===== config.mk =====
export PLATFORM = asap7
export DESIGN_NAME = pc_fetch_unit
export DESIGN_NICKNAME = d
export VERILOG_FILES = /design/src/rtl/pc_fetch_unit_pkg.sv /design/src/rtl/pc_fetch_unit_next_pc_calc.sv /design/src/rtl/pc_fetch_unit.sv
export SDC_FILE = /design/constraint.sdc
export NUM_CORES = 1
export LEC_CHECK = 0
export ABC_AREA = 1
export BUFFER_PORTS_ARGS = -buffer_cell BUFx2_ASAP7_75t_R
export CAP_MARGIN = 20
export CORE_MARGIN = 0.5
export CORE_UTILIZATION = 50
export CORNER = TC
export CTS_BUF_LIST = BUFx4_ASAP7_75t_R
export CTS_CLUSTER_SIZE = 10
export DETAILED_ROUTE_END_ITERATION = 12
export PLACE_DENSITY = 0.82
export SYNTH_ARGS = -nofsm -noshare
export SYNTH_HDL_FRONTEND = slang
export SYNTH_SLANG_ARGS = --single-unit

===== constraint.sdc =====
# times in ps, capacitances in fF
create_clock -name clk -period 430 [get_ports clk]
set_input_delay 21.5 -clock clk [delete_from_list [all_inputs] [get_ports clk]]
set_output_delay 21.5 -clock clk [all_outputs]
set_load 3 [all_outputs]

===== src/rtl/pc_fetch_unit_pkg.sv =====
// ----------------------------------------------------------------------------
// pc_fetch_unit_pkg
// Shared encodings for the PC fetch unit: the pc_src select values, the fetch
// FSM states and the default reset PC.
// No ports (package).
// ----------------------------------------------------------------------------
package pc_fetch_unit_pkg;

  localparam int unsigned ADDR_W_DEF   = 32;
  localparam logic [31:0] RESET_PC_DEF = 32'h0000_0000;

  // Next-PC select coming from the PC-source decode.
  typedef enum logic [1:0] {
    PCSRC_PLUS4  = 2'b00,
    PCSRC_BRANCH = 2'b01,
    PCSRC_JUMP   = 2'b10,
    PCSRC_RSVD   = 2'b11
  } pc_src_e;

  // Fetch FSM states.
  typedef enum logic [1:0] {
    S_IDLE  = 2'b00,
    S_REQ   = 2'b01,
    S_VALID = 2'b10
  } fetch_state_e;

endpackage


===== src/rtl/pc_fetch_unit_next_pc_calc.sv =====
// ----------------------------------------------------------------------------
// next_pc_calc
// Purely combinational next-PC computation. All arithmetic wraps modulo
// 2^ADDR_W. ADDR_W is expected to be 32 (the jump target keeps pc_plus4
// bits [ADDR_W-1:28] above the 26-bit index).
// Ports:
//   pc_i            current PC
//   pc_src_i        select: 00 PC+4, 01 branch, 10 jump, 11 reserved (PC+4)
//   branch_offset_i sign-extended branch immediate, in words
//   jump_index_i    26-bit jump index field
//   next_pc_o       selected next PC
//   pc_plus4_o      pc_i + 4
// ----------------------------------------------------------------------------
module next_pc_calc
  import pc_fetch_unit_pkg::*;
#(
  parameter int unsigned ADDR_W = ADDR_W_DEF
) (
  input  logic [ADDR_W-1:0] pc_i,
  input  logic [1:0]        pc_src_i,
  input  logic [31:0]       branch_offset_i,
  input  logic [25:0]       jump_index_i,
  output logic [ADDR_W-1:0] next_pc_o,
  output logic [ADDR_W-1:0] pc_plus4_o
);

  logic [ADDR_W-1:0] branch_disp_s;
  logic [ADDR_W-1:0] branch_tgt_s;
  logic [ADDR_W-1:0] jump_tgt_s;

  assign pc_plus4_o    = pc_i + ADDR_W'(32'd4);
  // Word offset to byte displacement; the top two offset bits fall off,
  // which is exactly the modulo-2^32 result.
  assign branch_disp_s = ADDR_W'($signed({branch_offset_i[29:0], 2'b00}));
  assign branch_tgt_s  = pc_plus4_o + branch_disp_s;
  assign jump_tgt_s    = {pc_plus4_o[ADDR_W-1:28], jump_index_i, 2'b00};

  // Select the next PC; the reserved encoding behaves like PC+4.
  always_comb begin
    next_pc_o = pc_plus4_o;
    case (pc_src_i)
      PCSRC_PLUS4:  next_pc_o = pc_plus4_o;
      PCSRC_BRANCH: next_pc_o = branch_tgt_s;
      PCSRC_JUMP:   next_pc_o = jump_tgt_s;
      PCSRC_RSVD:   next_pc_o = pc_plus4_o;
      default:      next_pc_o = pc_plus4_o;
    endcase
  end

endmodule


===== src/rtl/pc_fetch_unit.sv =====
// ----------------------------------------------------------------------------
// pc_fetch_unit
// Owns the program counter and fetches one instruction per committed PC over
// a req/ready instruction-memory handshake (IDLE -> REQ -> VALID -> REQ ...).
// Optional feature macro: PC_FETCH_PERF_EN adds saturating fetch/stall
// counters.
// Ports:
//   clk, reset_n      clock, synchronous active-low reset
//   pc_src            next-PC select (see pc_fetch_unit_pkg::pc_src_e)
//   branch_offset     sign-extended branch immediate, in words
//   jump_index        jump index field
//   pc_update         commit strobe (honoured only in S_VALID)
//   stall             blocks pc_update while high
//   imem_req/_addr    fetch request and address (address == pc)
//   imem_ready/_rdata memory response
//   instr/instr_valid latched instruction and its validity for pc
//   pc, pc_plus4      current PC and pc + 4 (combinational)
//   fetch_count       (PC_FETCH_PERF_EN) accepted fetch responses
//   stall_count       (PC_FETCH_PERF_EN) S_VALID cycles with pc_update & stall
// ----------------------------------------------------------------------------
module pc_fetch_unit
  import pc_fetch_unit_pkg::*;
#(
  parameter int unsigned        ADDR_W   = ADDR_W_DEF,
  parameter logic [ADDR_W-1:0]  RESET_PC = ADDR_W'(RESET_PC_DEF)
) (
  input  logic              clk,
  input  logic              reset_n,
  input  logic [1:0]        pc_src,
  input  logic [31:0]       branch_offset,
  input  logic [25:0]       jump_index,
  input  logic              pc_update,
  input  logic              stall,
  output logic              imem_req,
  output logic [ADDR_W-1:0] imem_addr,
  input  logic              imem_ready,
  input  logic [31:0]       imem_rdata,
  output logic [31:0]       instr,
  output logic              instr_valid,
  output logic [ADDR_W-1:0] pc,
  output logic [ADDR_W-1:0] pc_plus4
`ifdef PC_FETCH_PERF_EN
  ,
  output logic [31:0]       fetch_count,
  output logic [31:0]       stall_count
`endif
);

  fetch_state_e      state_q;
  logic [ADDR_W-1:0] pc_q;
  logic [ADDR_W-1:0] pc_d;
  logic [31:0]       instr_q;
  logic              instr_valid_q;
  logic              imem_req_q;
  logic              commit_s;
  logic              accept_s;

  next_pc_calc #(
    .ADDR_W (ADDR_W)
  ) u_next_pc_calc (
    .pc_i            (pc_q),
    .pc_src_i        (pc_src),
    .branch_offset_i (branch_offset),
    .jump_index_i    (jump_index),
    .next_pc_o       (pc_d),
    .pc_plus4_o      (pc_plus4)
  );

  // pc_update outside S_VALID and imem_ready outside S_REQ are ignored here.
  assign commit_s = (state_q == S_VALID) && pc_update && !stall;
  assign accept_s = (state_q == S_REQ) && imem_ready;

  // Fetch FSM: pc, latched instruction and registered handshake outputs.
  always_ff @(posedge clk) begin
    if (!reset_n) begin
      state_q       <= S_IDLE;
      pc_q          <= RESET_PC;
      instr_q       <= 32'h0000_0000;
      instr_valid_q <= 1'b0;
      imem_req_q    <= 1'b0;
    end else begin
      case (state_q)
        // One quiet cycle lets memory drop any transaction cut by reset.
        S_IDLE: begin
          state_q    <= S_REQ;
          imem_req_q <= 1'b1;
        end
        S_REQ: begin
          if (accept_s) begin
            instr_q       <= imem_rdata;
            instr_valid_q <= 1'b1;
            imem_req_q    <= 1'b0;
            state_q       <= S_VALID;
          end else begin
            state_q <= S_REQ;
          end
        end
        S_VALID: begin
          if (commit_s) begin
            pc_q          <= pc_d;
            instr_valid_q <= 1'b0;
            imem_req_q    <= 1'b1;
            state_q       <= S_REQ;
          end else begin
            state_q <= S_VALID;
          end
        end
        default: begin
          state_q       <= S_IDLE;
          instr_valid_q <= 1'b0;
          imem_req_q    <= 1'b0;
        end
      endcase
    end
  end

  assign imem_req    = imem_req_q;
  assign imem_addr   = pc_q;
  assign pc          = pc_q;
  assign instr       = instr_q;
  assign instr_valid = instr_valid_q;

`ifdef PC_FETCH_PERF_EN
  logic [31:0] fetch_count_q;
  logic [31:0] fetch_count_d;
  logic [31:0] stall_count_q;
  logic [31:0] stall_count_d;
  logic        stall_hit_s;

  assign stall_hit_s = (state_q == S_VALID) && pc_update && stall;

  // Saturating increments for both performance counters.
  always_comb begin
    fetch_count_d = fetch_count_q;
    stall_count_d = stall_count_q;
    if (accept_s && (fetch_count_q != 32'hFFFF_FFFF)) begin
      fetch_count_d = fetch_count_q + 32'd1;
    end else begin
      fetch_count_d = fetch_count_q;
    end
    if (stall_hit_s && (stall_count_q != 32'hFFFF_FFFF)) begin
      stall_count_d = stall_count_q + 32'd1;
    end else begin
      stall_count_d = stall_count_q;
    end
  end

  // Performance counter registers.
  always_ff @(posedge clk) begin
    if (!reset_n) begin
      fetch_count_q <= 32'h0000_0000;
      stall_count_q <= 32'h0000_0000;
    end else begin
      fetch_count_q <= fetch_count_d;
      stall_count_q <= stall_count_d;
    end
  end

  assign fetch_count = fetch_count_q;
  assign stall_count = stall_count_q;
`endif

endmodule


After elaboration in Yosys (flattened, before gate mapping)
Cells that the tools add are included.
{ "word_totals": {"ff_bits": 68, "inputBits": 97, "output_inout_bits": 130, "wordCells": 36} }
{ "op_classes": {"add_sub_neg": 2, "eq_ne": 7, "n_mux": 10, "bitwise": 1, "reduce_logical": 11} }
{ "ops": {"columns": ["cell", "count"], "rows": [
  ["32-bit one-hot mux with 3 select lines", 1],
  ["32-bit by 3-bit adder with 32-bit output, second input constant", 1],
  ["32-bit adder", 1],
  ["2-bit == test, second input constant", 3],
  ["1-bit one-hot mux with 3 select lines", 2],
  ["2-bit one-hot mux with 3 select lines", 1],
  ["2-bit AND reduction", 3],
  ["2-bit by 1-bit == test with 1-bit output, second input constant", 2],
  ["2-bit logical NOT", 2],
  ["1-bit two-way mux", 4],
  ["2-bit two-way mux", 2],
  ["2-bit inequality test, second input constant", 2],
  ["1-bit logical AND", 3],
  ["3-bit AND reduction", 1],
  ["2-bit OR reduction", 1],
  ["1-bit logical NOT", 1],
  ["1-bit NOT", 1]
]} }

Logic depth before layout (Yosys ltp)
Gate-level depths: netlist of run 1.
{ "depth": {"depth_word": 5, "ltp_mapped": 18, "mapped_depth_nobuf": 18} }

Hierarchy
A second synthesis of run 1 with hierarchy kept.
{ "unflattened": {"hier_cells": 1066, "area_unflattened_um2": 122.968} }
{ "by_module_without_submodules": {"columns": ["mod", "instances", "cells_per_inst", "area_each_um2", "seq_area_each_um2"], "rows": [
  ["next_pc_calc", 1, 661, 66.252, 0.000],
  ["pc_fetch_unit", 1, 405, 56.716, 19.829]
]} }

Worst setup path after synthesis of run 1
Ideal clock, no wire load.
{ "synth_timing": {"kind": "register to register", "startpoint": "reg pc_q[2], in the netlist imem_addr[2]", "endpoint": "reg pc_q[30], in the netlist imem_addr[30]", "setup_ps": 21.5, "arrival_time_ps": 459.1, "required_time_ps": 408.5, "setup_slack_ps": -50.6, "path_stages_with_launch": 18, "n_path_buf": 0, "synth_period_minus_slack_ps": 480.6, "path_cell_list": "DFFHQNx1 > NOR2x2 > NAND2x2 > NOR2x2 > NAND2x1 > NOR2x1 > NAND2x1 > NAND2x1 > AOI21x1 > NOR2x2 > NAND2x1 > NOR2x1 > NAND2x1 > NOR2x1 > NOR3x1 > AND2x2 > OAI21x1 > AOI21x1"} }
{ "synth_between": {"elab_chain_len": 3} }
{ "synth_lines": {"columns": ["item", "line", "text"], "rows": [
  ["from (decl)", "pc_fetch_unit.sv:50", "logic [ADDR_W-1:0] pc_q;"],
  ["from (signal assigned)", "pc_fetch_unit.sv:100", "pc_q <= pc_d;"],
  ["32-bit by 3-bit adder with 32-bit output (*)", "pc_fetch_unit_next_pc_calc.sv:31", "assign pc_plus4_o = pc_i + ADDR_W'(32'd4);"],
  ["32-bit adder", "pc_fetch_unit_next_pc_calc.sv:35", "assign branch_tgt_s = pc_plus4_o + branch_disp_s;"],
  ["32-bit one-hot mux with 3 select lines (*)", "pc_fetch_unit_next_pc_calc.sv:41", "case (pc_src_i)"]
]} }
Mark *: on every way between the ends. The rest lies on a longest branch, timed or not.
A chain may end at the register's enable or synchronous reset.

Worst setup path in the final report of run 1
{ "layout_timing": {"startpoint": "reg pc_q[8], in the netlist imem_addr[8]", "endpoint": "reg pc_q[23], in the netlist imem_addr[23]"} }
Same word-level chain as after synthesis.

==> reports/results.ini, run 1 <==
[status]
status = complete, but fails checks
violations = negative setup slack

[synthesis]
synth_area_leaders = DFFHQNx1 (19%), OA21x2 (10%), NAND2x1 (9.6%), NOR2x1 (8.5%), AOI21x1 (8.3%)
synth_top_area_frac = 0.1875
ys_ff_latch = 66
netlist_area_um2 = 102.7
synth.avg_cell_area_um2 = 0.1087
synthMostInstantiatedCell = INVx1
ys_types = 32
synth_commonest_cells = INVx1 (161), NAND2x1 (113), OA21x2 (102)
synth_ff_type = DFFHQNx1
synth_cells = 944
ys.warnings.count = 1
seq_area_frac_synth = 0.1875
synthArstFlopShare = 0
synth_top_area_cell = DFFHQNx1

[power]
total_power_mw = 0.5078
p_leak_nw = 150.6
p_per_area_mw_per_mm2 = 3573
vdd_drop_max_uv = 1761

[clocking]
cts_made_buffers = 9
h-tree-depth = 3
tritoncts = built
clockBufferDepth = 2
clock_tree.root_cell = BUFx4
insertion_delay_ps = 65
clkTransAtPathRegs_ps = 25
cts.sinks = 66

[timing]
setup-violations-final = 11
period_share = 1.024
relSlewSlack = 0.2467
final_max_slew_viol_count = 0
holdWs_ps = 3.684
skew_ps = 4.002
tns_ps = -47.72
rsz0062_at_grt = yes
fin_ws_ps = -10.28
worst_slew_pin_slew_ps = 241.1
finalHoldViolCount = 0
fmax_mhz = 2271
layout_min_cycle_time_ps = 440.3

[global_route]
grt_max_degree = 47
grt_pass1_vias = 9388
grt-ovfl-total = 0
grt_usage = 0.1428
grt_pass1_wl_um = 4255

[detailed_routing]
avgViaCountPerCell = 6.614
drtAntennaViolNets = 0
wl_m3_um = 1479
dr.pass1.iters = 3
wire_per_inst_um = 1.865
first_iter_violations = 114
vias = 9775
drt_wl_total_um = 2756
m4WireLength_um = 269
wl_m2_um = 907
drc = 0

[die]
start_util = 0.5129
die-area_um2 = 234.9
die_w_um = 15.33
row_count = 52
core_um2 = 200.2
ioPinCount = 227
dieHeight_um = 15.33

[final_layout]
antenna_cells = 0
fillers = 988
fin_nets = 1467
area_delta_synth_final_pct = 38.45
regArea_um2 = 19.26
multi_input_area_um2 = 72.86
layout-drive-gt1-share = 0.5255

[place]
hpwl_um = 2105
port_buffers = 218
dp_slack_ps = -8.070
gp_congestion = 0.5890

[setup_path]
slowest_delay_ps = 69
cp_cell_sequence = NOR2x1 > NAND2x1 > NOR2x2 > XOR2x2 > NOR2x1 > BUFx3 > OAI21x1 > NAND2x1 > OAI21x1 > OAI21x1 > NAND2x1 > BUFx3 > AND3x1 > OA21x2 > OA21x2
cp.required_ps = 484
cp-end-kind = register
cp_max_fo = 4
critical-path-slowest-cell = DFFHQNx1
startpoint_type = register
path_class = register to register
crit_arrival_ps = 495

[run]
max_cap_viol_count = 0

[worst_hold_path]
min_path_type = input pin to register

-- state kept, by name, indices dropped and copies added (netlist names) --
| signal | count |
|---|---|
| imem_addr | 30 |
| imem_req | 1 |
| instr | 32 |
| instr_valid | 1 |
| state_q | 2 |
-- critical path: cells and delay by family, from the launching register on --
kind / cells / cell delay [ps]
simple gates: 7 / 157
compound gates: 5 / 107
flops: 1 / 69
xor+xnor: 1 / 49
buf+inv: 2 / 44
-- cell usage in the layout, fill, tap and decap left out, types with 2 or more instances in the layout --
cell      instances
AOI221x1         18
AND2x2           25
INVx2            15
AOI21x1          73
OR2x2             3
XNOR2x2           7
OR4x1             2
MAJx2             3
NOR2x1           90
NAND2x1         103
AO221x1          12
XOR2x2           26
AND3x1           13
INVx6             2
NOR3x1            9
DFFHQNx1         65
TIELOx1           6
AO21x1           23
OAI21x1          63
INVx3             2
BUFx6f           14
BUFx2           309
NAND3x2           6
OA21x2          102
NAND3x1          13
OR3x1             9
NOR2x2           21
INVx1           152
OA211x2           2
AO21x2            3
NAND2x2          19
BUFx3           150
BUFx4             9
-- per-stage QoR --
step | utilization | cell area (um^2) | cells
after CTS | 0.7005 | 140.2 | 1463
after global routing | 0.7101 | 142.1 | 1478
after detailed placement | 0.6503 | 130.2 | 1342
final | 0.7101 | 142.1 | 1478
after global placement | 0.6503 | 130.2 | 1342
after floorplan | - | 103.6 | 949
-- what timing repair did --
action / CTS / global route
resized for setup: 11 / 15
setup buffers: 17 / 11
endpoints found under the setup margin: 11 / 17
hold buffers: 88 / 4
pin swaps: 49 / 38
hold endpoints to repair: 48 / 4
-- layout make-up --
cell class / count / area share
Timing Repair Buffer: 474 / 0.2660
Tap cell: 104 / 0.02134
Clock inverter: 7 / 0.004001
Inverter: 165 / 0.05222
Tie cell: 6 / 0.001847
Multi-Input combinational cell: 647 / 0.5126
Clock buffer: 9 / 0.006463
Sequential cell: 66 / 0.1355
-- report_power, final --
part / internal (mW) / switching [mW] / total, mW
logic: 0.0866 / 0.0983 / 0.185
clock network: 0.0448 / 0.0788 / 0.124
registers: 0.195 / 0.00399 / 0.199
-- cell families after synthesis --
| family | Yosys count | synth area share |
|---|---|---|
| AOI/OAI and AO/OA | 296 | 0.3332 |
| other | 1 | 0.0004261 |
| xor gates and xnor gates | 33 | 0.05156 |
| DFF | 66 | 0.1875 |
| adders and majority gates | 4 | 0.005823 |
| buffers and inverters | 230 | 0.1186 |
| and+or+nand+nor | 314 | 0.3029 |
-- layer usage --
metal | GRT usage | vias to the layer above | part of all wire
M1 | - | 3856 | -
M2 | 0.2974 | 5142 | 0.33
M3 | 0.3227 | 633 | 0.54
M7 | 0 | - | 0
M5 | 0.03375 | 0 | 0.037
M4 | 0.03100 | 144 | 0.098
M6 | 0 | 0 | 0
-- path summary, 6_finish.rpt --
path,startpoint,to,slack [ps],cells after the start
setup / recovery,imem_addr[8],imem_addr[23],-10,15
hold / removal,jump_index[7],imem_addr[9],4,3
setup reg to reg,imem_addr[8],imem_addr[23],-10,15
hold reg to reg,instr_valid,instr_valid,70,2
Note: power is estimated with default switching activity, not from simulation.
==> run 2: changes to the inputs <==
- GPL_TIMING_DRIVEN: default -> 0
==> reports/results.ini, run 2 (synthesis gave the netlist of run 1 again) <==
[global_route]
grt_usage = 0.1448
grt_pass1_vias = 9247
grt-ovfl-total = 0
grt_max_degree = 14
grt_pass1_wl_um = 4296

[status]
violations = negative setup slack
status = complete, but fails checks

[setup_path]
crit_buf_inv = 1
cp_cell_sequence = NOR2x2 > NAND2x2 > NOR2x2 > NAND2x2 > NOR2x2 > NAND2x2 > BUFx3 > AOI21x1 > OAI21x1 > NOR2x1 > NAND2x1 > NOR2x1 > NOR3x1 > AND2x2 > OAI21x1 > AOI21x1
crit_family = simple AND/OR/NAND/NOR gates
crit_arrival_ps = 504
reg2reg_depth = 16
cp-end-kind = register
critical-path-slowest-cell = DFFHQNx2
slowest_delay_ps = 69
startpoint_type = register
path_class = register to register
worst-path-stages = 16
cp.required_ps = 483
cp_max_fo = 5

[place]
dp.cells = 1270
dp_slack_ps = -59.32
hpwl_um = 2076
gp_congestion = 0.6110
port_buffers = 217

[final_layout]
final_common_cell = BUFx2
fin_nets = 1471
finish.utilization = 0.7134
area_delta_synth_final_pct = 39.09
fillers = 961
layout-drive-gt1-share = 0.5508
layout_common_cells = BUFx2 (373), INVx1 (143), OA21x2 (102)
antenna_cells = 0
largest_register_ffs = 32
instances_no_fill = 1482

[timing]
period_share = 1.050
holdWs_ps = 3.007
final_max_slew_viol_count = 0
relSlewSlack = 0.7203
fin_ws_ps = -21.47
fmax_mhz = 2215
worst_slew_pin_slew_ps = 89.52
rsz0062_at_grt = yes
setup-violations-final = 13
finalHoldViolCount = 0
skew_ps = 4.463
layout_min_cycle_time_ps = 451.5

[die]
die_w_um = 15.33
die-area_um2 = 234.9
dieHeight_um = 15.33
start_util = 0.5129
row_count = 52
ioPinCount = 227
core_um2 = 200.2

[power]
vdd_drop_max_uv = 2092
switching_share = 0.3619
p_leak_nw = 147.0
pwr-share-seq = 0.386
p_sw_mw = 0.1870
p_per_area_mw_per_mm2 = 3619
internal_power_mw = 0.3296
comb_power_share = 0.365
clkPwrFrac = 0.249

[clocking]
insertion_delay_ps = 66
tritoncts = built
clkTransAtPathRegs_ps = 25
clockBufferDepth = 2
clock_tree.root_cell = BUFx4
cts.sinks = 66
h-tree-depth = 3
cts_made_buffers = 9

[detailed_routing]
dr.pass1.iters = 4
drt_wl_total_um = 2816
drtAntennaViolNets = 0
vias = 9837
first_iter_violations = 140
avgViaCountPerCell = 6.638
wire_per_inst_um = 1.900
drc = 0

[worst_hold_path]
min_path_type = input pin to register
hold_depth = 4

[run]
max_cap_viol_count = 0

-- run 2: cell types whose count changed in the layout (fill, tap and decap cells not counted), moves of 10 or more --
cell     delta
BUFx2      +64
NAND2x2    +10
NAND2x1    -10
BUFx3      -54
-- run 2: routing by layer --
metal  track usage  wire length (um)
M7               0                 0
M4         0.03203               291
M6               0                 0
M2          0.3092               941
M5         0.03660               107
M3          0.3187              1475
-- run 2: worst paths after layout --
check                startpoint       endpoint  slack (ps)
setup / recovery   imem_addr[2]  imem_addr[30]         -21
hold reg to reg     instr_valid    instr_valid          68
setup reg to reg   imem_addr[2]  imem_addr[30]         -21
hold / removal    jump_index[3]   imem_addr[5]           3
-- run 2: power groups by stage --
stage	clock network, mW	registers, mW	logic [mW]
5_1_grt	0.133	0.200	0.196
3_3_place_gp	0	0.207	0.156
2_1_floorplan	0	0.207	0.114
6_report	0.129	0.200	0.189
3_5_place_dp	0	0.208	0.157
4_1_cts	0.128	0.199	0.180
-- run 2: layout make-up --
cell class | instances | area [um^2] | share of cell area
Multi-Input combinational cell | 647 | 74.17 | 0.5195
Timing Repair Buffer | 413 | 31.99 | 0.2240
Sequential cell | 66 | 19.30 | 0.1352
Inverter | 165 | 7.567 | 0.05300
Buffer | 65 | 4.884 | 0.03421
Tap cell | 104 | 3.033 | 0.02124
Clock buffer | 9 | 0.9185 | 0.006433
Clock inverter | 7 | 0.6561 | 0.004595
Tie cell | 6 | 0.2624 | 0.001838
-- run 2: worst register-to-register path, stage by stage (launching register included) --
cell and delay, ps:
DFFHQNx2 69, NOR2x2 26, NAND2x2 28, NOR2x2 23
NAND2x2 31, NOR2x2 31, NAND2x2 35, BUFx3 26
AOI21x1 16, OAI21x1 28, NOR2x1 21, NAND2x1 20
NOR2x1 18, NOR3x1 19, AND2x2 26, OAI21x1 11
AOI21x1 12
-- run 2: through the flow --
stage | cell area, um^2 | total power, mW | setup TNS (ps)
floorplan | 103.6 | 0.3211 | -213.4
global placement | 122.5 | 0.3630 | -563.8
detailed placement | 122.5 | 0.3644 | -602.3
CTS | 138.1 | 0.5078 | -65.34
global route | 142.8 | 0.5290 | -331.1
finish | 142.8 | 0.5168 | -124.9
-- run 2: repair_timing --
item,in CTS,in global routing
hold endpoints to repair,49,6
endpoints found under the setup margin,20,20
hold buffers,92,6
pin swaps,47,43
resized for setup,47,16
gates cloned,0,0
setup buffers,56,43
==> run 3: changes to the inputs <==
- CORE_MARGIN: 0.5 -> 1
- CORE_UTILIZATION: 50 -> 55
- PLACE_DENSITY: 0.82 -> 0.85
- clock period: 430 -> 510 ps (I/O delays scaled with it)
==> reports/results.ini, run 3 (synthesis gave the netlist of run 1 again) <==
[setup_path]
crit_arrival_ps = 543
rr_startpoint = imem_addr[3]
path_class = register to register
slowest_delay_ps = 70
startpoint_type = register
cpMostUsedCell = NOR2x1
critical-path-slowest-cell = DFFHQNx1
startpoint = imem_addr[3]
cp_cell_sequence = NOR2x2 > NAND2x2 > NOR2x2 > NAND2x2 > NOR2x1 > INVx1 > NAND3x1 > NAND2x2 > NOR2x1 > NAND2x1 > NOR2x1 > NAND2x1 > NOR2x1 > NOR3x1 > AND2x2 > OAI21x1 > AOI21x1
cp-end-kind = register
rrSetupSlack_ps = 18
crit_family = simple AND/OR/NAND/NOR gates
crit_buf_inv = 1
reg2reg_depth = 17
regToRegEndpoint = imem_addr[31]
cp.required_ps = 561
cp_max_fo = 7

[detailed_routing]
avgViaCountPerCell = 6.782
wire_per_inst_um = 1.968
dr.pass1.iters = 4
drtAntennaViolNets = 0
drt_wl_total_um = 2686
first_iter_violations = 142
vias = 9258
drc = 0

[timing]
period_share = 0.9653
relSlewSlack = 0.6541
finalHoldViolCount = 0
rsz0062_at_grt = no
skew_ps = 3.640
setup-violations-final = 0
final_max_slew_viol_count = 0
tns_ps = 0
worst_slew_pin_slew_ps = 110.7
fmax_mhz = 2031
layout_min_cycle_time_ps = 492.3

[clocking]
cts.sinks = 66
insertion_delay_ps = 65
clockBufferDepth = 2
clock_tree.root_cell = BUFx4
tritoncts = built
cts_made_buffers = 9
clkTransAtPathRegs_ps = 25
h-tree-depth = 3

[final_layout]
layout-drive-gt1-share = 0.4569
largest_register_ffs = 32
fillers = 956
fin_nets = 1358
antenna_cells = 0
final_common_cell = BUFx2
layout_common_cells = BUFx2 (359), INVx1 (161), NAND2x1 (113)
final_area_um2 = 129.7
area_delta_synth_final_pct = 26.30
regArea_um2 = 19.26
multi_input_area_um2 = 71.19

[place]
postPlaceCellArea_um2 = 121.6
hpwl_um = 2157
gp_congestion = 0.6088
port_buffers = 217

[global_route]
grt_max_degree = 14
grt_pass1_wl_um = 4196
grt-ovfl-total = 0
grt_pass1_vias = 8725
grt_usage = 0.1328

[die]
ioPinCount = 227
die-area_um2 = 245.3
start_util = 0.5588
core_um2 = 183.7
dieHeight_um = 15.66
die_w_um = 15.66
row_count = 50

[power]
vdd_drop_max_uv = 1536
p_sw_mw = 0.1498
pwr-share-seq = 0.403
p_leak_nw = 123.4
comb_power_share = 0.344
clkPwrFrac = 0.253
internal_power_mw = 0.2683
p_per_area_mw_per_mm2 = 3226
switching_share = 0.3581

[run]
max_cap_viol_count = 0

[worst_hold_path]
hold_start = jump_index[24]
hold_depth = 4
min_to = imem_addr[26]
min_path_type = input pin to register

[status]
status = complete, no violations

==> run 3: changes by cell type in the layout (fill, tap and decap cells not counted), moves of 7 or more <==
| cell | change |
|---|---|
| NAND2x1 | +20 |
| NOR2x1 | +19 |
| NAND2x2 | -20 |
| BUFx2 | -14 |
| BUFx3 | -92 |
| INVx1 | +18 |
| NOR2x2 | -19 |
| BUFx6f | -7 |
| INVx2 | -17 |
==> run 3: worst max path at each step <==
stage	depth (start not counted)	slack [ps]	endpoint
floorplan	17	29	imem_addr[30]
CTS	17	0.8	imem_addr[31]
global route	17	0.004	imem_addr[31]
detailed placement	17	4	imem_addr[31]
global placement	17	8	imem_addr[31]
finish	17	18	imem_addr[31]
==> run 3: power by group through the flow <==
stage | Clock [mW] | Sequential [mW] | Combinational (mW)
floorplan | 0 | 0.175 | 0.0957
global placement | 0 | 0.175 | 0.131
detailed placement | 0 | 0.175 | 0.132
CTS | 0.106 | 0.168 | 0.142
global route | 0.112 | 0.169 | 0.150
finish | 0.106 | 0.168 | 0.144
==> run 3: timing repair <==
item	in CTS	in global routing
hold endpoints to repair	46	3
gates resized for setup	0	1
setup buffers	0	2
setup endpoints to repair	0	12
hold buffers	78	3
==> run 3: per-layer routing <==
layer	track usage	routed length, um	up-vias
M2	0.2816	895	4841
M3	0.2783	1319	628
M4	0.03896	334	149
M6	0	0	0
M5	0.04402	135	0
M7	0	0	-
M1	-	-	3640
==> run 3: worst reg2reg max path, stage delays in order (launching register included) <==
cell      delay, ps
DFFHQNx1         70
NOR2x2           32
NAND2x2          32
NOR2x2           28
NAND2x2          33
NOR2x1           29
INVx1            26
NAND3x1          24
NAND2x2          27
NOR2x1           24
NAND2x1          23
NOR2x1           17
NAND2x1          23
NOR2x1           21
NOR3x1           21
AND2x2           25
OAI21x1          10
AOI21x1          12
==> run 3: final cells by class <==
class,count,area share
buffer,65,0.03767
clock buffer,9,0.007084
clock inverter,7,0.007984
inverter,165,0.05622
multi-input combinational,647,0.5491
sequential,66,0.1485
tap,100,0.02249
tie,6,0.002024
timing repair buffer,300,0.1689
==> run 3: stage by stage <==
stage / setup WS (ps) / util / power [mW] / cells / hold WS (ps)
after floorplan: 29.42 / - / 0.2703 / 949 / 36.34
after global placement: 7.837 / 0.6620 / 0.3057 / 1266 / 52.84
final: 17.69 / 0.7058 / 0.4183 / 1365 / 1.315
after detailed placement: 3.675 / 0.6620 / 0.3069 / 1266 / 52.95
after CTS: 0.7850 / 0.7036 / 0.4168 / 1360 / 0.03472
after global routing: 0.004330 / 0.7058 / 0.4301 / 1365 / 0.1899
